**config.mk**
```make
export PLATFORM = asap7
export DESIGN_NAME = hpc_master
export DESIGN_NICKNAME = d
export VERILOG_FILES = /design/src/rtl/hpc_pkg.sv /design/src/rtl/hpc_bus_cmd.sv /design/src/rtl/hpc_master.sv
export SDC_FILE = /design/constraint.sdc
export NUM_CORES = 1
export LEC_CHECK = 0
export ABC_AREA = 0
export BUFFER_PORTS_ARGS = -buffer_cell BUFx3_ASAP7_75t_R
export CORE_MARGIN = 1.2
export CORE_UTILIZATION = 55
export CORNER = TC
export CTS_BUF_LIST = BUFx16f_ASAP7_75t_R
export DETAILED_ROUTE_END_ITERATION = 16
export HOLD_SLACK_MARGIN = 12.0
export PLACE_DENSITY = 0.8
export SLEW_MARGIN = 10
export SYNTH_ARGS = -nofsm -noshare
export SYNTH_HDL_FRONTEND = slang
export SYNTH_SLANG_ARGS = --single-unit
```
**constraint.sdc**
```tcl
# times in ps, capacitances in fF
create_clock -name clk -period 350 [get_ports clk]
set_clock_uncertainty 10 [all_clocks]
set_input_delay 17.5 -clock clk [delete_from_list [all_inputs] [get_ports clk]]
set_output_delay 17.5 -clock clk [all_outputs]
set_load 2 [all_outputs]
```
**src/rtl/hpc_pkg.sv**
```systemverilog
// Shared addresses, register-bank bit positions and state encoding for the
// measurement master.
package hpc_pkg;

    localparam logic [3:0] A_ADDR = 4'h0;
    localparam logic [3:0] B_ADDR = 4'h4;
    localparam logic [3:0] O_ADDR = 4'h8;

    localparam int ENABLE_BIT = 0;

    typedef enum logic [2:0] {
        S_IDLE,
        S_WR_A,
        S_WR_B,
        S_RUN,
        S_RD,
        S_RD_WAIT,
        S_DIS,
        S_DONE
    } hpc_state_t;

    typedef struct packed {
        logic       rd;
        logic       wr;
        logic [3:0] addr;
    } cmd_hdr_t;

endpackage

```
**src/rtl/hpc_bus_cmd.sv**
```systemverilog
// Single-transfer Avalon-MM issue/hold unit: registers one command onto the bus.
// Latency: strobes appear the cycle after issue_vld; xfer_done marks the completing cycle.
// Backpressure: with HPC_MASTER_WAITREQ_EN the command is held until waitrequest is low.
module hpc_bus_cmd
    import hpc_pkg::*;
#(
    parameter int WIDTH = 32
) (
    input  logic             clk,
    input  logic             reset,
    input  logic             issue_vld,
    input  cmd_hdr_t         issue_hdr,
    input  logic [WIDTH-1:0] issue_dat,
`ifdef HPC_MASTER_WAITREQ_EN
    input  logic             master_waitrequest,
`endif
    output logic             xfer_done,
    output logic [3:0]       master_address,
    output logic             master_read,
    output logic             master_write,
    output logic [WIDTH-1:0] master_writedata
);

    logic held;

    assign held = master_read | master_write;

`ifdef HPC_MASTER_WAITREQ_EN
    assign xfer_done = held & ~master_waitrequest;
`else
    assign xfer_done = held;
`endif

    // A new command may be loaded in the same cycle the previous one completes.
    always_ff @(posedge clk or negedge reset) begin
        if (!reset) begin
            master_address   <= '0;
            master_read      <= 1'b0;
            master_write     <= 1'b0;
            master_writedata <= '0;
        end else if (issue_vld) begin
            master_address   <= issue_hdr.addr;
            master_read      <= issue_hdr.rd;
            master_write     <= issue_hdr.wr;
            master_writedata <= issue_dat;
        end else if (xfer_done) begin
            master_address   <= '0;
            master_read      <= 1'b0;
            master_write     <= 1'b0;
            master_writedata <= '0;
        end
    end

endmodule

```
**src/rtl/hpc_master.sv**
```systemverilog
// Avalon-MM master running one measurement: write ctrl/seed, idle N cycles, read count, disable.
// Latency: done in cycle N+5+RD_LATENCY after start (plus stalls); busy covers cycles 1..done.
// Backpressure: HPC_MASTER_WAITREQ_EN adds master_waitrequest, stretching each transfer; start ignored while busy.
module hpc_master
    import hpc_pkg::*;
#(
    parameter int WIDTH      = 32,
    parameter int CNT_W      = 16,
    parameter int RD_LATENCY = 1
) (
    input  logic             clk,
    input  logic             reset,
    input  logic             start,
    input  logic [WIDTH-1:0] i_cfg_a,
    input  logic [WIDTH-1:0] i_cfg_b,
    input  logic [CNT_W-1:0] i_run_cycles,
    output logic             busy,
    output logic             done,
    output logic [WIDTH-1:0] o_result,
    output logic [3:0]       master_address,
    output logic             master_read,
    output logic             master_write,
    output logic [WIDTH-1:0] master_writedata,
`ifdef HPC_MASTER_WAITREQ_EN
    input  logic             master_waitrequest,
`endif
    input  logic [WIDTH-1:0] master_readdata
);

    localparam int               LAT_W   = (RD_LATENCY > 1) ? $clog2(RD_LATENCY) : 1;
    localparam logic [WIDTH-1:0] EN_MASK = WIDTH'(1) << ENABLE_BIT;

    hpc_state_t       state;
    logic [WIDTH-1:0] cfg_a_q;
    logic [WIDTH-1:0] cfg_b_q;
    logic [CNT_W-1:0] run_q;
    logic [CNT_W-1:0] run_cnt;
    logic [LAT_W-1:0] lat_cnt;

    logic             issue_vld;
    cmd_hdr_t         issue_hdr;
    logic [WIDTH-1:0] issue_dat;
    logic             xfer_done;

    // Next bus command, loaded into the issue unit on the edge that enters the bus state.
    always_comb begin
        issue_vld = 1'b0;
        issue_hdr = '0;
        issue_dat = '0;
        case (state)
            S_IDLE: if (start) begin
                issue_vld = 1'b1;
                issue_hdr = '{rd: 1'b0, wr: 1'b1, addr: A_ADDR};
                issue_dat = i_cfg_a | EN_MASK;
            end
            S_WR_A: if (xfer_done) begin
                issue_vld = 1'b1;
                issue_hdr = '{rd: 1'b0, wr: 1'b1, addr: B_ADDR};
                issue_dat = cfg_b_q;
            end
            S_WR_B: if (xfer_done && run_q == '0) begin
                issue_vld = 1'b1;
                issue_hdr = '{rd: 1'b1, wr: 1'b0, addr: O_ADDR};
            end
            S_RUN: if (run_cnt == CNT_W'(1)) begin
                issue_vld = 1'b1;
                issue_hdr = '{rd: 1'b1, wr: 1'b0, addr: O_ADDR};
            end
            S_RD_WAIT: if (lat_cnt == '0) begin
                issue_vld = 1'b1;
                issue_hdr = '{rd: 1'b0, wr: 1'b1, addr: A_ADDR};
                issue_dat = cfg_a_q & ~EN_MASK;
            end
            default: ;
        endcase
    end

    always_ff @(posedge clk or negedge reset) begin
        if (!reset) begin
            state    <= S_IDLE;
            cfg_a_q  <= '0;
            cfg_b_q  <= '0;
            run_q    <= '0;
            run_cnt  <= '0;
            lat_cnt  <= '0;
            busy     <= 1'b0;
            done     <= 1'b0;
            o_result <= '0;
        end else begin
            case (state)
                S_IDLE: if (start) begin
                    cfg_a_q <= i_cfg_a;
                    cfg_b_q <= i_cfg_b;
                    run_q   <= i_run_cycles;
                    busy    <= 1'b1;
                    state   <= S_WR_A;
                end
                S_WR_A: if (xfer_done) state <= S_WR_B;
                S_WR_B: if (xfer_done) begin
                    if (run_q == '0) begin
                        state <= S_RD;
                    end else begin
                        run_cnt <= run_q;
                        state   <= S_RUN;
                    end
                end
                // Down-counter ends at 1 so a full-scale count never wraps.
                S_RUN: begin
                    if (run_cnt == CNT_W'(1)) state <= S_RD;
                    else                      run_cnt <= run_cnt - CNT_W'(1);
                end
                S_RD: if (xfer_done) begin
                    lat_cnt <= LAT_W'(RD_LATENCY - 1);
                    state   <= S_RD_WAIT;
                end
                S_RD_WAIT: begin
                    if (lat_cnt == '0) begin
                        o_result <= master_readdata;
                        state    <= S_DIS;
                    end else begin
                        lat_cnt <= lat_cnt - LAT_W'(1);
                    end
                end
                S_DIS: if (xfer_done) begin
                    done  <= 1'b1;
                    state <= S_DONE;
                end
                S_DONE: begin
                    done  <= 1'b0;
                    busy  <= 1'b0;
                    state <= S_IDLE;
                end
                default: state <= S_IDLE;
            endcase
        end
    end

    hpc_bus_cmd #(.WIDTH(WIDTH)) u_bus (
        .clk                (clk),
        .reset              (reset),
        .issue_vld          (issue_vld),
        .issue_hdr          (issue_hdr),
        .issue_dat          (issue_dat),
`ifdef HPC_MASTER_WAITREQ_EN
        .master_waitrequest (master_waitrequest),
`endif
        .xfer_done          (xfer_done),
        .master_address     (master_address),
        .master_read        (master_read),
        .master_write       (master_write),
        .master_writedata   (master_writedata)
    );

endmodule

```
==> results of run 1 <==
cells in the mapped netlist, types with 2 or more instances:
cell | instances | area, um2
OAI22x1 | 12 | 1.75
OA211x2 | 26 | 3.03
NAND2x1 | 25 | 2.19
BUFx3 | 13 | 1.14
BUFx2 | 28 | 2.04
AND3x1 | 11 | 0.962
OR2x2 | 6 | 0.525
OAI21x1 | 35 | 4.08
OA22x2 | 3 | 0.437
AND2x2 | 45 | 3.94
AOI21x1 | 17 | 1.98
INVx1 | 105 | 4.59
AND5x2 | 3 | 0.875
NAND2x2 | 6 | 0.875
AOI211x1 | 3 | 0.525
AO32x1 | 3 | 0.350
OA222x2 | 19 | 3.32
AO21x1 | 114 | 9.97
DFFASRHQNx1 | 167 | 63.3
OR3x1 | 3 | 0.262
AND4x1 | 7 | 0.714
BUFx12f | 2 | 0.525
NOR2x1 | 61 | 5.34
AO221x1 | 2 | 0.292
OA21x2 | 19 | 1.94
BUFx6f | 7 | 1.02
sequential cells by signal, indices dropped and copies added (netlist names):
register,flops
cfg_b_q,32
o_result,32
u_bus.master_writedata,32
cfg_a_q,31
run_cnt,16
run_q,16
state,3
u_bus.master_address,2
busy,1
done,1
u_bus.master_write,1
layout make-up:
type / instances / area share [%]
inverters: 105 / 2.66
tie cells: 169 / 4.27
flip-flops and latches: 167 / 36.6
clock buffers: 17 / 3.15
repair buffers: 509 / 24.0
clock inverters: 15 / 1.55
well taps: 106 / 1.79
multi-input cells: 431 / 26.0
power groups by stage:
| stage | combinational [mW] | clock [mW] | sequential [mW] |
|---|---|---|---|
| 2_1_floorplan | 0.0147 | 0 | 0.427 |
| 3_3_place_gp | 0.0576 | 0 | 0.427 |
| 3_5_place_dp | 0.0579 | 0 | 0.427 |
| 4_1_cts | 0.0903 | 0.643 | 0.418 |
| 5_1_grt | 0.111 | 0.663 | 0.417 |
| 6_report | 0.106 | 0.647 | 0.417 |
worst max-delay path: cells and delay by family (launching register included):
| kind | cells | cell delay (ps) |
|---|---|---|
| AOI/OAI and AO/OA | 1 | 25 |
| and+or+nand+nor | 2 | 71 |
| DFF | 1 | 81 |
| buffers and inverters | 3 | 97 |
cells by family after synthesis:
kind of cell               Yosys count  share of synthesized area (%)
AOI/OAI and AO/OA                  257                           24.2
and+or+nand+nor                    173                           14.0
DFF                                167                           53.8
buffers and inverters              155                           7.92
other                                2                         0.0743
adders and majority gates            1                          0.111
worst max path at each step:
stage                     startpoint                          to
after detailed placement    state[1]   u_bus.master_writedata[0]
after global routing        state[1]                 cfg_b_q[10]
after floorplan             state[1]                 run_cnt[14]
after global placement      state[1]  u_bus.master_writedata[14]
after CTS                   state[1]                 cfg_a_q[15]
final                       state[1]                 cfg_b_q[20]
cell usage in the layout, fill, tap and decap left out, types with 17 or more instances in the layout:
master | Yosys | layout
OA222x2 | 19 | 19
NAND2x1 | 25 | 25
OAI21x1 | 35 | 35
NOR2x1 | 61 | 61
BUFx16f | 0 | 18
BUFx2 | 28 | 299
BUFx3 | 13 | 198
OA211x2 | 26 | 26
AND2x2 | 45 | 45
INVx1 | 105 | 105
TIEHIx1 | 1 | 167
AOI21x1 | 17 | 17
AO21x1 | 114 | 114
DFFASRHQNx1 | 167 | 167
OA21x2 | 19 | 19
timing repair:
action,in CTS,in global routing
setup buffers,0,5
hold buffers,243,57
endpoints found under the hold margin,201,29
endpoints found under the setup margin,0,42
routing by layer:
layer  routed length, um  vias up  part of all wire [%]
M1                     -     3659                     -
M2                   946     5532                    29
M3                  1740      970                    54
M4                   431      112                    13
M5                   103        0                   3.2
M6                     0        0                     0
M7                     0        -                     0
per-stage QoR:
step | instances | util [%] | total power, mW | setup TNS [ps]
4_1_cts | 1456 | 80.5 | 1.15 | 0
2_1_floorplan | 922 | - | 0.442 | 0
3_3_place_gp | 1181 | 68.0 | 0.484 | 0
5_1_grt | 1519 | 82.9 | 1.19 | -2.65
6_report | 1519 | 82.9 | 1.17 | 0
3_5_place_dp | 1181 | 68.0 | 0.485 | 0
==> impl_metrics.toml, run 1 <==
[outcome]
status = "completed"

[global_route]
busiest_layer = "M3"
grt_pass1_vias = 9328
grt_pass1_wl_um = 4680
gr-usage-m3_pct = 28.4
grtUsageTotal_pct = 12.6
m4_usage_pct = 3.07
grtUsagem2_pct = 26.7
grt_overflow = 0
grt_max_degree = 84

[power_and_ir_drop]
p_leak_nw = 169
seq_power_share_pct = 35.6
power.density_nw_per_um2 = 6760
p_sw_mw = 0.332
vdd_drop_max_v = 0.00520
clockPowerShare_pct = 55.3
switching_share_pct = 28.4
combPwrFrac_pct = 9.1
p_int_mw = 0.838

[synth]
synth_area_per_cell_um2 = 0.156
async_flop_share_pct = 100
synthCells = 755
ys_ff_latch = 167
netlist_area_um2 = 118
ys_warn_count = 1
synth_cell_types = 39
ys.flop_type = "DFFASRHQNx1"
yosysSeqAreaShare_pct = 53.8

[clock_tree]
clk_pin_slew_worst_paths_ps = 17
cts_tree = "built"
htree_num_levels = 4
clk_latency_ps = 61
cts_buffers = 17
cts_sinks = 167
clock_path_buffers = 2
ctsRootBufferMaster = "BUFx16f"

[placed_design]
place_area_um2 = 142
place_ws_ps = 19.3
dp_hpwl_um = 1750
io_buffers = 183
gp_congestion = 0.560

[cells_and_area]
syn_to_final_growth_pct = 47.0
final_area_um2 = 173
area.sequential_um2 = 63.3
layout.nets = 1515
nFillCells = 738
antenna_cells = 0
drive_above_1_share_pct = 47.8
multi_input_area_um2 = 45.0

[detailed_routing]
route.detailed.drc = 0
antenna_left = 0
first_pass_iters = 4
wl_um = 3220
wl_per_cell_um = 2.12
drt_iter0_drc = 259
vias_per_cell = 6.76
vias = 10300

[min_path]
holdPathStages = 5
hp-class = "input port to flip-flop"
hp-start = "i_cfg_b[24]"
worstHoldEndpoint = "cfg_b_q[24]"

[worst_setup_path]
regToRegStartpoint = "state[1]"
reg2reg_depth = 6
slowest_stage = "DFFASRHQNx1"
r2r-end = "cfg_b_q[20]"
cp-start-kind = "flip-flop"
required_ps = 395
crit_fanout = 84
cp_data_arrival_time_ps = 384
endpoint_kind = "flip-flop"
max_stage_delay_ps = 81
path_cells = "AND4x1 > BUFx24 > BUFx12f > NOR2x1 > AO21x1 > BUFx2"
r2r_slack_ps = 11
path_class = "flip-flop to flip-flop"

[run]
maxCapViolations = 0

[floorplan]
core_um2 = 209
initial_core_util_pct = 56.4
die-area_um2 = 290
die_y_um = 17.0
fp-row-count = 53
die_w_um = 17.0
io_pins = 187

[sta]
setup_viol = 0
setup_slack_ps = 11.3
whs_ps = 14.4
tightest_slew_ps = 160
period_share_pct = 96.8
hold_viol = 0
fmax_mhz = 2950
fin_crit_ps = 339
drv_slew = 0
slew_headroom_pct = 50.1
Power figures use the tool's default switching activity.
==> inputs of run 2 (changes only) <==
--- a/config.mk
+++ b/config.mk
@@ -14,6 +14,7 @@
 export DETAILED_ROUTE_END_ITERATION = 16
 export HOLD_SLACK_MARGIN = 12.0
 export PLACE_DENSITY = 0.8
+export RECOVER_POWER = 50
 export SLEW_MARGIN = 10
 export SYNTH_ARGS = -nofsm -noshare
 export SYNTH_HDL_FRONTEND = slang
==> run 2 against run 1 <==
  * Largest cell class unchanged
  * Utilization fell by 0.37 points
  * First-iteration DRC count fell by 1.2%
  * Global-route usage did not move
  * Critical path type unchanged
  * Sequential power barely moved
  * Total power barely moved
  * Flip-flop and latch count did not move
  * Cell count did not move
==> impl_metrics.toml, run 2 (synthesized netlist as in run 1, its figures left out) <==
[worst_setup_path]
cp-start-kind = "flip-flop"
cp_data_arrival_time_ps = 392
path_class = "flip-flop to flip-flop"
endpoint_kind = "flip-flop"
crit_fanout = 84
required_ps = 393

[global_route]
grt_max_degree = 84
grtUsageTotal_pct = 12.6
grt_pass1_vias = 9328
grt_overflow = 0
grt_pass1_wl_um = 4680

[cells_and_area]
syn_to_final_growth_pct = 46.3
drive_above_1_share_pct = 47.8
antenna_cells = 0
top_regs = "cfg_b_q (32), o_result (32), u_bus.master_writedata (32)"
layout.nets = 1515
final_area_um2 = 172
layout_commonest_cell = "BUFx2"
mostFrequentLayoutCells = "BUFx2, DFFASRHQNx1, TIEHIx1"
fin_cells = 1519

[clock_tree]
clk_latency_ps = 62
cts_tree = "built"
cts_sinks = 167
clock_path_buffers = 2
ctsRootBufferMaster = "BUFx16f"
clk_pin_slew_worst_paths_ps = 17
htree_num_levels = 4
cts_buffers = 17

[detailed_routing]
drt_iter0_drc = 256
wl_um = 3220
antenna_left = 0
vias = 10300
route.detailed.drc = 0
vias_per_cell = 6.77
wl_per_cell_um = 2.12
first_pass_iters = 6

[sta]
slew_headroom_pct = 2.47
period_share_pct = 99.7
fin_crit_ps = 349
fmax_mhz = 2870
setup_viol = 0
hold_viol = 0
drv_slew = 0
fin_tns_setup_ps = 0
tightest_slew_ps = 312

[placed_design]
gp_congestion = 0.560
dp_cells = 1181
io_buffers = 183
dp_hpwl_um = 1750
place_area_um2 = 142

[floorplan]
die_w_um = 17.0
core_um2 = 209
fp-row-count = 53
die-area_um2 = 290
die_y_um = 17.0
io_pins = 187
initial_core_util_pct = 56.4

[power_and_ir_drop]
vdd_drop_max_v = 0.00521
power.density_nw_per_um2 = 6790
finalPower_mw = 1.17
p_leak_nw = 167

[min_path]
hp-class = "input port to flip-flop"

[outcome]
status = "completed"

[run]
maxCapViolations = 0
[run 2: cell types whose count changed in the layout (fill, tap and decap cells not counted)]
| cell | previous run | this run |
|---|---|---|
| BUFx2 | 299 | 338 |
| BUFx3 | 198 | 162 |
| BUFx6f | 6 | 4 |
| BUFx8 | 2 | 1 |
[run 2: worst max-delay path: stages (launching register included)]
cell,delay (ps)
DFFASRHQNx1,81
AND4x1,52
BUFx24,37
BUFx12f,42
NOR2x1,20
AO21x1,25
BUFx2,19
[run 2: routing by layer]
metal  track usage (%)  part of all wire, %  vias up  wire (um)
M6                   0                    0        0          0
M1                   -                    -     3659          -
M3                28.4                   54     1005       1730
M4                3.07                   14      123        436
M7                   0                    0        -          0
M5                2.93                  3.2        0        104
M2                26.7                   29     5504        944
[run 2: final cells by class]
class	instances	area, um2
flip-flops and latches	167	63.3
multi-input cells	431	45.0
repair buffers	509	40.7
fillers	769	36.4
tie cells	169	7.39
clock buffers	17	5.45
inverters	105	4.59
well taps	106	3.09
clock inverters	15	2.68
[run 2: power breakdown]
part | leakage (nW) | internal [mW] | switching, mW | total, mW
sequential | 30.5 | 0.418 | 0 | 0.418
combinational | 125 | 0.0570 | 0.0479 | 0.105
clock | 10.9 | 0.363 | 0.284 | 0.647
[run 2: what timing repair did]
| action | in CTS | in global routing |
|---|---|---|
| hold buffers | 243 | 57 |
| endpoints found under the hold margin | 201 | 29 |
| endpoints found under the setup margin | 0 | 42 |
| setup buffers | 0 | 5 |
[run 2: final timing paths]
kind,depth (start not counted),endpoint,slack [ps],from
worst max-delay path,6,cfg_b_q[20],1,state[1]
worst min-delay path,6,u_bus.master_writedata[30],16,i_cfg_a[30]
worst max register to register,6,cfg_b_q[20],1,state[1]
worst min register to register,1,cfg_a_q[22],45,cfg_a_q[22]
max in group asynchronous,5,run_q[1],183,reset
min in group asynchronous,5,busy,44,reset
[run 2: metrics by stage]
| stage | utilization, % | setup WS (ps) | hold slack [ps] |
|---|---|---|---|
| 5_1_grt | 82.5 | -1.40 | 15.5 |
| 3_5_place_dp | 68.0 | 19.3 | 30.9 |
| 3_3_place_gp | 68.0 | 21.2 | 30.6 |
| 6_report | 82.5 | 1.15 | 15.6 |
| 2_1_floorplan | - | 56.3 | -13.7 |
| 4_1_cts | 80.5 | 14.8 | -17.7 |
==> inputs of run 3 (changes only) <==
--- a/config.mk
+++ b/config.mk
@@ -7,13 +7,15 @@
 export LEC_CHECK = 0
 export ABC_AREA = 0
 export BUFFER_PORTS_ARGS = -buffer_cell BUFx3_ASAP7_75t_R
+export CELL_PAD_IN_SITES_DETAIL_PLACEMENT = 0
+export CELL_PAD_IN_SITES_GLOBAL_PLACEMENT = 1
 export CORE_MARGIN = 1.2
-export CORE_UTILIZATION = 55
+export CORE_UTILIZATION = 45
 export CORNER = TC
 export CTS_BUF_LIST = BUFx16f_ASAP7_75t_R
 export DETAILED_ROUTE_END_ITERATION = 16
 export HOLD_SLACK_MARGIN = 12.0
-export PLACE_DENSITY = 0.8
+export PLACE_DENSITY = 0.81
 export RECOVER_POWER = 50
 export SLEW_MARGIN = 10
 export SYNTH_ARGS = -nofsm -noshare
==> run 3 against run 2 <==
  * The run now ends with max-slew violations unresolved
  * First-iteration DRC count decreased by 16%
  * Cell area decreased by 0.11%
  * Global-route usage decreased by 3.3 points
  * Cell count increased by 0.53%
  * Hold slack about the same
  * Via count decreased by 8.0%
  * Maximum frequency increased by 4.3%
  * Count of clock-buffer cells in the layout unchanged
  * Non-clock buffer count decreased by 4
==> impl_metrics.toml, run 3 (synthesized netlist as in run 1, its figures left out) <==
[outcome]
status = "finished, violations left"
violations = "max-slew violations"

[sta]
setup_slack_ps = 15.5
setup_viol = 0
fin_crit_ps = 334
tightest_slew_ps = 356
drv_slew = 75
whs_ps = 15.5
fmax_mhz = 2990
slew_headroom_pct = -11.2
period_share_pct = 95.6
rsz0062_at_grt = "false"
fin_tns_setup_ps = 0
hold_viol = 0

[worst_setup_path]
cp-start-kind = "flip-flop"
cp_data_arrival_time_ps = 362
crit_fanout = 17
path_buf_inv = 0
path_class = "flip-flop to flip-flop"
reg2reg_depth = 5
cp_top_family = "simple AND/OR/NAND/NOR gates"
slowest_stage = "DFFASRHQNx1"
max_stage_delay_ps = 86
endpoint_kind = "flip-flop"
required_ps = 377
cp_num_cells = 5
path_cells = "NOR2x2 > NAND2x2 > OR4x2 > AND4x2 > AO221x1"

[cells_and_area]
top_regs = "cfg_b_q (32), o_result (32), u_bus.master_writedata (32)"
syn_to_final_growth_pct = 46.1
mostFrequentLayoutCells = "BUFx2, DFFASRHQNx1, TIEHIx1"
drive_above_1_share_pct = 47.6
layout_commonest_cell = "BUFx2"
layout.nets = 1511
antenna_cells = 0

[floorplan]
die_w_um = 18.6
die-area_um2 = 345
die_y_um = 18.6
initial_core_util_pct = 45.9
io_pins = 187
fp-row-count = 59
core_um2 = 256

[power_and_ir_drop]
switching_share_pct = 28.2
combPwrFrac_pct = 8.7
power.density_nw_per_um2 = 6800
clockPowerShare_pct = 55.6
vdd_drop_max_v = 0.00601
p_int_mw = 0.840
p_leak_nw = 164
p_sw_mw = 0.329
seq_power_share_pct = 35.7
finalPower_mw = 1.17

[min_path]
holdPathStages = 5
hp-class = "input port to flip-flop"

[detailed_routing]
m4_length_um = 277
wl_m2_um = 1020
first_pass_iters = 4
vias = 9470
wl_um = 2690
drt_iter0_drc = 214
vias_per_cell = 6.20
m3_wirelength_um = 1290
antenna_left = 0
wl_per_cell_um = 1.76
route.detailed.drc = 0

[clock_tree]
cts_buffers = 17
cts_setup_buffers = 0
clock_path_buffers = 2
cts_sinks = 167
clk_pin_slew_worst_paths_ps = 16
clk_latency_ps = 61
post_cts_resized = 0
cts_tree = "built"
htree_num_levels = 4
cts_hold_buf = 247
ctsRootBufferMaster = "BUFx16f"

[placed_design]
gp_congestion = 0.551
io_buffers = 183
dp_hpwl_um = 1760
place_ws_ps = 19.6

[global_route]
grt_max_degree = 98
grt_pass1_vias = 8585
grt_pass1_wl_um = 4250
grt_overflow = 0
grtUsageTotal_pct = 9.33

[run]
maxCapViolations = 0
run 3: power by group through the flow:
stage               Clock, mW  Combinational, mW  Sequential, mW
floorplan                   0             0.0147           0.427
global placement            0             0.0577           0.427
detailed placement          0             0.0578           0.427
CTS                     0.657             0.0907           0.417
global route            0.674              0.107           0.417
finish                  0.650              0.101           0.418
run 3: stage by stage:
| stage | std cells | area, um2 | util [%] |
|---|---|---|---|
| after floorplan | 922 | 125 | - |
| after global placement | 1195 | 142 | 55.5 |
| after detailed placement | 1195 | 142 | 55.5 |
| after CTS | 1474 | 169 | 65.9 |
| after global routing | 1527 | 172 | 67.1 |
| final | 1527 | 172 | 67.1 |
run 3: worst reg2reg max path, stage delays in order (launching register included):
cell and delay, ps:
DFFASRHQNx1 86, NOR2x2 37, NAND2x2 18, OR4x2 41, AND4x2 77, AO221x1 43
run 3: worst paths after layout:
kind                              from                        end  slack, ps
max in group asynchronous        reset                 run_cnt[1]        157
max reg2reg                   state[0]  u_bus.master_writedata[0]         16
min reg2reg                cfg_a_q[14]                cfg_a_q[14]         45
min in group asynchronous        reset                cfg_a_q[23]         54
max                           state[0]  u_bus.master_writedata[0]         16
min                        i_cfg_b[24]                cfg_b_q[24]         16
run 3: area by class of cell:
type / count / area [um2]
multi-input combinational: 431 / 45.0
timing repair buffer: 505 / 39.7
tap: 118 / 3.44
inverter: 105 / 4.59
sequential: 167 / 63.3
clock inverter: 15 / 3.18
clock buffer: 17 / 5.45
fill: 1296 / 84.3
tie: 169 / 7.39
run 3: layer usage:
metal  up-vias  global-route usage (%)  share of wire, %
M7           -                       0                 0
M4         103                    2.64                10
M5           0                    2.69               3.8
M3         563                    18.2                48
M1        3651                       -                 -
M2        5153                    22.4                38
M6           0                       0                 0
